**config.mk**
```make
export PLATFORM = asap7
export DESIGN_NAME = fixed_mul_stream
export DESIGN_NICKNAME = d
export VERILOG_FILES = /design/src/rtl/fixed_pkg.sv /design/src/rtl/fixed_round_sat.sv /design/src/rtl/fixed_mul_stream.sv
export SDC_FILE = /design/constraint.sdc
export NUM_CORES = 2
export LEC_CHECK = 0
export BUFFER_PORTS_ARGS = -buffer_cell BUFx4_ASAP7_75t_R
export CORE_ASPECT_RATIO = 0.6
export CORE_MARGIN = 1.5
export CORE_UTILIZATION = 41
export CORNER = BC
export DETAILED_ROUTE_END_ITERATION = 7
export SLEW_MARGIN = 10
export SYNTH_ARGS = -nofsm -noshare
export SYNTH_HDL_FRONTEND = slang
export SYNTH_SLANG_ARGS = --single-unit
```
**constraint.sdc**
```tcl
# times in ps, capacitances in fF
create_clock -name clk -period 1030 [get_ports clk]
set_input_delay 103 -clock clk [delete_from_list [all_inputs] [get_ports clk]]
set_output_delay 103 -clock clk [all_outputs]
set_load 2 [all_outputs]
```
**src/rtl/fixed_pkg.sv**
```systemverilog
// Shared fixed-point helpers: stream FSM states, rescale shift and a generic
// round/saturate routine usable by any fixed-point block.
package fixed_pkg;

  typedef enum logic [1:0] {
    RUN    = 2'd0,
    DRAIN  = 2'd1,
    RESULT = 2'd2,
    CLEAR  = 2'd3
  } state_t;

  // Wide enough for a 64-bit product plus rounding carry and left shifts.
  localparam int RS_W = 128;

  typedef struct packed {
    logic [RS_W-1:0] val;
    logic            sat;
  } rs_t;

  // Right-shift needed to move a product of two fixed-point operands
  // into the output fraction format (negative means shift left).
  function automatic int shift_amt(input int a_frac, input int b_frac,
                                   input int out_frac);
    return a_frac + b_frac - out_frac;
  endfunction

  // Round half toward +inf, then clamp to a signed out_w-bit range.
  function automatic rs_t round_sat(input logic signed [RS_W-1:0] p,
                                    input int sh, input int out_w);
    logic signed [RS_W-1:0] r, hi, lo, one;
    rs_t o;
    one = 1;
    if (sh > 0)      r = (p + (one <<< (sh - 1))) >>> sh;
    else if (sh < 0) r = p <<< (-sh);
    else             r = p;
    hi    = (one <<< (out_w - 1)) - one;
    lo    = -hi - one;
    o.sat = (r > hi) || (r < lo);
    o.val = (r > hi) ? hi : ((r < lo) ? lo : r);
    return o;
  endfunction

endpackage

```
**src/rtl/fixed_round_sat.sv**
```systemverilog
// Combinational rescale of a full product: round, saturate, flag overflow.
module fixed_round_sat
  import fixed_pkg::*;
#(
  parameter int IN_WIDTH  = 64,
  parameter int SH        = 16,
  parameter int OUT_WIDTH = 32
) (
  input  logic signed [IN_WIDTH-1:0]  prod,
  output logic        [OUT_WIDTH-1:0] res,
  output logic                        sat
);

  rs_t  rs;
  logic unused_hi;

  // Sign-extend into the helper's working width and rescale.
  always_comb begin
    rs = round_sat(RS_W'(prod), SH, OUT_WIDTH);
  end

  // Upper bits are only copies of the sign after clamping.
  assign res       = rs.val[OUT_WIDTH-1:0];
  assign sat       = rs.sat;
  assign unused_hi = ^rs.val[RS_W-1:OUT_WIDTH];

endmodule

```
**src/rtl/fixed_mul_stream.sv**
```systemverilog
// Streaming signed fixed-point multiplier feeding an accumulator.
// Two-stage pipeline (product, then round/sat) and a per-vector
// sequencer: RUN -> DRAIN (2 cycles) -> RESULT -> CLEAR -> RUN.
module fixed_mul_stream
  import fixed_pkg::*;
#(
  parameter int A_WIDTH   = 32,
  parameter int A_FRAC    = 16,
  parameter int B_WIDTH   = 32,
  parameter int B_FRAC    = 16,
  parameter int OUT_WIDTH = 32,
  parameter int OUT_FRAC  = 16,
  parameter int LEN_WIDTH = 16
) (
  input  logic                 clk,
  input  logic                 rst,
  input  logic                 s_valid,
  output logic                 s_ready,
  input  logic [A_WIDTH-1:0]   s_a,
  input  logic [B_WIDTH-1:0]   s_b,
  input  logic                 s_last,
  output logic [OUT_WIDTH-1:0] acc_a,
  output logic                 acc_nd,
  output logic                 acc_done,
  output logic                 result_valid,
  input  logic                 result_ack,
  output logic [LEN_WIDTH-1:0] result_len,
  output logic                 sat_flag
);

  localparam int P_WIDTH = A_WIDTH + B_WIDTH;
  localparam int SH      = shift_amt(A_FRAC, B_FRAC, OUT_FRAC);

  state_t                state, state_nx;
  logic                  drain_cnt;
  logic                  accept;
  logic [2:1]            vld_pipe;
  logic signed [P_WIDTH-1:0] a_ext, b_ext, prod;
  logic [OUT_WIDTH-1:0]  rs_val;
  logic                  rs_sat;
  logic [LEN_WIDTH-1:0]  cnt;
  logic                  sat_q;

  assign accept = s_valid && s_ready;
  assign a_ext  = P_WIDTH'(signed'(s_a));
  assign b_ext  = P_WIDTH'(signed'(s_b));

  // State register; reset lands in CLEAR so the accumulator is re-zeroed.
  always_ff @(posedge clk) begin
    if (rst) state <= CLEAR;
    else     state <= state_nx;
  end

  // DRAIN cycle counter: 0 on the first DRAIN cycle, 1 on the second.
  always_ff @(posedge clk) begin
    if (rst)                 drain_cnt <= 1'b0;
    else if (state == DRAIN) drain_cnt <= ~drain_cnt;
    else                     drain_cnt <= 1'b0;
  end

  // Next-state logic. A last beat taken in CLEAR closes a one-beat vector.
  always_comb begin
    state_nx = state;
    case (state)
      RUN:     if (accept && s_last) state_nx = DRAIN;
      DRAIN:   if (drain_cnt)        state_nx = RESULT;
      RESULT:  if (result_ack)       state_nx = CLEAR;
      CLEAR:   state_nx = (accept && s_last) ? DRAIN : RUN;
      default: state_nx = CLEAR;
    endcase
  end

  // Moore outputs.
  always_comb begin
    s_ready      = (state == RUN) || (state == CLEAR);
    result_valid = (state == RESULT);
    acc_done     = (state == CLEAR);
  end

  fixed_round_sat #(
    .IN_WIDTH  (P_WIDTH),
    .SH        (SH),
    .OUT_WIDTH (OUT_WIDTH)
  ) u_round_sat (
    .prod (prod),
    .res  (rs_val),
    .sat  (rs_sat)
  );

  // Fixed-latency datapath: stage 1 holds the product, stage 2 the result.
  always_ff @(posedge clk) begin
    if (rst) begin
      vld_pipe <= '0;
      prod     <= '0;
      acc_a    <= '0;
    end else begin
      vld_pipe <= {vld_pipe[1], accept};
      if (accept)      prod  <= a_ext * b_ext;
      if (vld_pipe[1]) acc_a <= rs_val;
    end
  end

  assign acc_nd = vld_pipe[2];

  // Beat counter and sticky saturation; CLEAR starts a fresh vector and
  // still counts a beat accepted in that cycle.
  always_ff @(posedge clk) begin
    if (rst) begin
      cnt   <= '0;
      sat_q <= 1'b0;
    end else if (state == CLEAR) begin
      cnt   <= LEN_WIDTH'(accept);
      sat_q <= 1'b0;
    end else begin
      if (accept && (cnt != '1)) cnt   <= cnt + 1'b1;
      if (vld_pipe[1] && rs_sat) sat_q <= 1'b1;
    end
  end

  assign result_len = cnt;
  assign sat_flag   = sat_q;

endmodule

```
==> parameters.txt <==
Parameter                              Value

Run status
  Run status ... finished clean

Yosys
  Proportion of synthesized flip-flops having asynchronous set or reset ... 0%
  Synthesized area per cell ... 0.1034 µm²
  Post-synthesis cell count ... approximately 5700
  Count of warnings emitted by yosys ... 1
  Portion of synthesized cell area occupied by the leading cell type ... 35.75%
  Primary flip-flop cell chosen by synthesis mapping ... DFFHQNx1
  Library cell with the largest summed area after synthesis ... FAx1
  Count of state elements after synthesis ... about 100
  Synth area leaders ... FAx1, AND2x2, INVx1
  Synthesized net count ... 6785
  Proportion of synthesized chip area in sequential cells ... 5.107%
  Post-synthesis cell type count ... 43
  Synthesized area ... 588.1 µm²

Die
  Standard-cell rows ... 108
  Starting Density ... ~41%
  Die Area ... 1678 µm²
  Die W ... 51.89 µm
  I/O pin count ... 122
  Vertical extent of the die ... about 32 µm
  Core Region ... 1425 µm²

Clock network
  Post-CTS setup buffer count ... 0
  Number of H-tree levels ... 3
  Later-pin clock latency in the skew report ... roughly 40 ps
  Number of clock buffers inserted by TritonCTS ... 9
  Hold-fix buffers at CTS ... 0
  CTS root buf ... BUFx16f
  CTS sink cnt ... 103
  CTS resizes ... 0
  Clock-pin slew of the registers on the worst-case setup and hold paths ... 10 ps
  Buffer levels on the longest clock path ... 2
  TritonCTS clock tree ... built

Cells and area
  Most frequent standard cell in the layout excluding fill and tap cells ... INVx1
  Ant. Diodes ... 0
  Area occupied by multi-input gates ... approximately 450 µm²
  Layout filler cell count ... 7538
  Storage cell area ... 30.03 µm²
  Area overhead of the layout relative to synthesis ... 0.8354%
  Number of nets at the end of the flow ... 6650
  Share of final-layout standard cells stronger than drive strength 1 ... approximately 32%
  Commonest cells after routing, fill and taps aside ... INVx1, FAx1, AND2x2

Place
  Hpwl dp ... around 12000 µm
  Final RePlAce weighted congestion ... 0.6157
  Count of buffers from port buffering ... between 100 and 150

STA
  Setup TNS ... 0 ps
  Count of final max-slew check failures ... 0
  Fin. Hold Viols ... 0
  Count of final setup violators ... 0
  Pin slew with the least headroom to its limit ... ~200 ps
  Final period util ... roughly 85%
  Highest attainable clock frequency ... between 1000 and 1500 MHz
  Unrepaired setup endpoints after global routing ... no
  Final worst path period need ... 875.9 ps
  Worst-case headroom to the max-slew limit ... 37.76%
  Worst clock skew ... 4.225 ps

Run
  Max-cap viol count ... 0

Drt
  Number of nets still failing antenna checks after routing ... 0
  DRC violation total after the first TritonRoute iteration ... around 1100
  Routed wire length on M4 ... 3447 µm
  M3 Wirelength ... 5992 µm
  Detailed Routing Iterations Pass 1 ... 5
  DR WL/cell ... 2.645 µm
  Routed WL ... 15410 µm
  # DRC ... 0
  Routed via count divided by cell count ... 7.152
  DR vias ... 41675
  Wire length on M2 ... 5790 µm

Global route
  GRT Overall Usage ... 11.19%
  Vias in the first global route ... 38824
  Pin count of the biggest net entering global routing ... 70
  Global-route wire length before repair ... approximately 23000 µm
  GRT Residual Overflow ... 0

Hold path
  Depth of the worst hold-timing path ... 1
  Destination of the worst hold path ... prod[58]$_SDFFE_PP0P_
  Start point of the worst hold path ... prod[58]$_SDFFE_PP0P_
  Min-delay worst type ... flop to flop

Worst setup path
  Required time reported for the critical path endpoint ... between 1000 and 1500 ps
  Biggest fanout along the worst timing path ... 37
  Highest-delay cell along the critical path ... FAx1
  Setup crit end kind ... flop
  Crit Path Class ... primary input to flop
  Cell count of the worst reg-to-reg path ... 13
  Register-to-register setup slack ... 506 ps
  Crit-path most repeated cell ... FAx1
  Worst path max stage delay ... 77 ps
  Worst reg2reg startpoint ... prod[15]$_SDFFE_PP0P_
  Kind of launch point of the worst setup path ... primary input
  Critical path data arrival time ... 901 ps
  RR Endpoint ... acc_a[5]$_SDFFE_PP0P_
==> synthesized netlist by cell type, types with 15 or more instances <==
master	instances
AND3x1	102
OR2x2	78
BUFx2	274
OR3x1	52
NAND2x1	204
AND2x2	979
OAI21x1	40
AOI21x1	28
XOR2x2	143
FAx1	1030
AO21x1	92
OA21x2	59
OA211x2	86
NOR2x1	90
DFFHQNx1	103
OR4x1	15
MAJx2	86
XNOR2x2	188
INVx1	1940
==> cell type report <==
type | instances | share of cell area (%)
Multi-Input combinational cell | 3362 | 76.28
Inverter | 1940 | 14.31
Sequential cell | 103 | 5.065
Timing Repair Buffer | 135 | 2.289
Tap cell | 271 | 1.333
Clock buffer | 11 | 0.5999
Clock inverter | 5 | 0.1229
==> registers in the layout, indices dropped and copies added, names as in the netlist <==
| register | flops |
|---|---|
| acc_a | 32 |
| drain_cnt | 1 |
| prod | 49 |
| result_len | 16 |
| sat_flag | 1 |
| state | 2 |
| vld_pipe | 2 |
==> cell families (layout without fill, tap and decap cells) <==
| group | count (synthesis) | after routing | synth area share, % |
|---|---|---|---|
| xor+xnor | 331 | 331 | 9.027 |
| simple gates | 1569 | 1569 | 23.67 |
| compound gates | 346 | 346 | 6.543 |
| flops | 103 | 103 | 5.107 |
| fa+ha+maj | 1116 | 1116 | 37.67 |
| buf+inv | 2221 | 2091 | 17.98 |
==> per-stage QoR <==
step | cells | util [%] | area [µm²] | hold WS, ps | setup WS, ps
global route | 5827 | 41.61 | 593.0 | 39.56 | 127.6
detailed placement | 5811 | 41.31 | 588.7 | 37.96 | 126.8
floorplan | 5686 | - | 588.1 | 36.51 | 79.92
finish | 5827 | 41.61 | 593.0 | 38.61 | 154.1
global placement | 5811 | 41.31 | 588.7 | 37.65 | 132.5
CTS | 5827 | 41.61 | 593.0 | 38.16 | 168.3
==> worst max-delay path by stage <==
| stage | startpoint | to | slack (ps) | depth (start not counted) |
|---|---|---|---|---|
| 2_1_floorplan | s_a[31] | prod[62]$_SDFFE_PP0P_ | 80 | 30 |
| 3_3_place_gp | s_b[5] | prod[62]$_SDFFE_PP0P_ | 132 | 29 |
| 3_5_place_dp | s_b[5] | prod[62]$_SDFFE_PP0P_ | 127 | 29 |
| 4_1_cts | s_b[5] | prod[62]$_SDFFE_PP0P_ | 168 | 29 |
| 5_1_grt | s_b[6] | prod[62]$_SDFFE_PP0P_ | 128 | 29 |
| 6_report | s_b[5] | prod[62]$_SDFFE_PP0P_ | 154 | 29 |
==> critical path, delay by kind of cell <==
kind                       cells  cell delay (ps)
xor gates and xnor gates       5              151
adders and majority gates      5              240
AOI/OAI and AO/OA              6              107
and+or+nand+nor                6               95
buffers and inverters          7              181
==> per-layer routing <==
layer / vias up / share of wire, % / track usage, %
M2: 24258 / 38 / 29.69
M3: 3823 / 39 / 17.64
M7: - / 0 / 0
M5: 16 / 1.1 / 0.7340
M4: 192 / 22 / 7.601
M1: 13386 / - / -
M6: 0 / 0.10 / 0
Power is left out: the tool's default activity adds up to more than one toggle a clock period on the data nets, which glitch-free logic cannot reach.
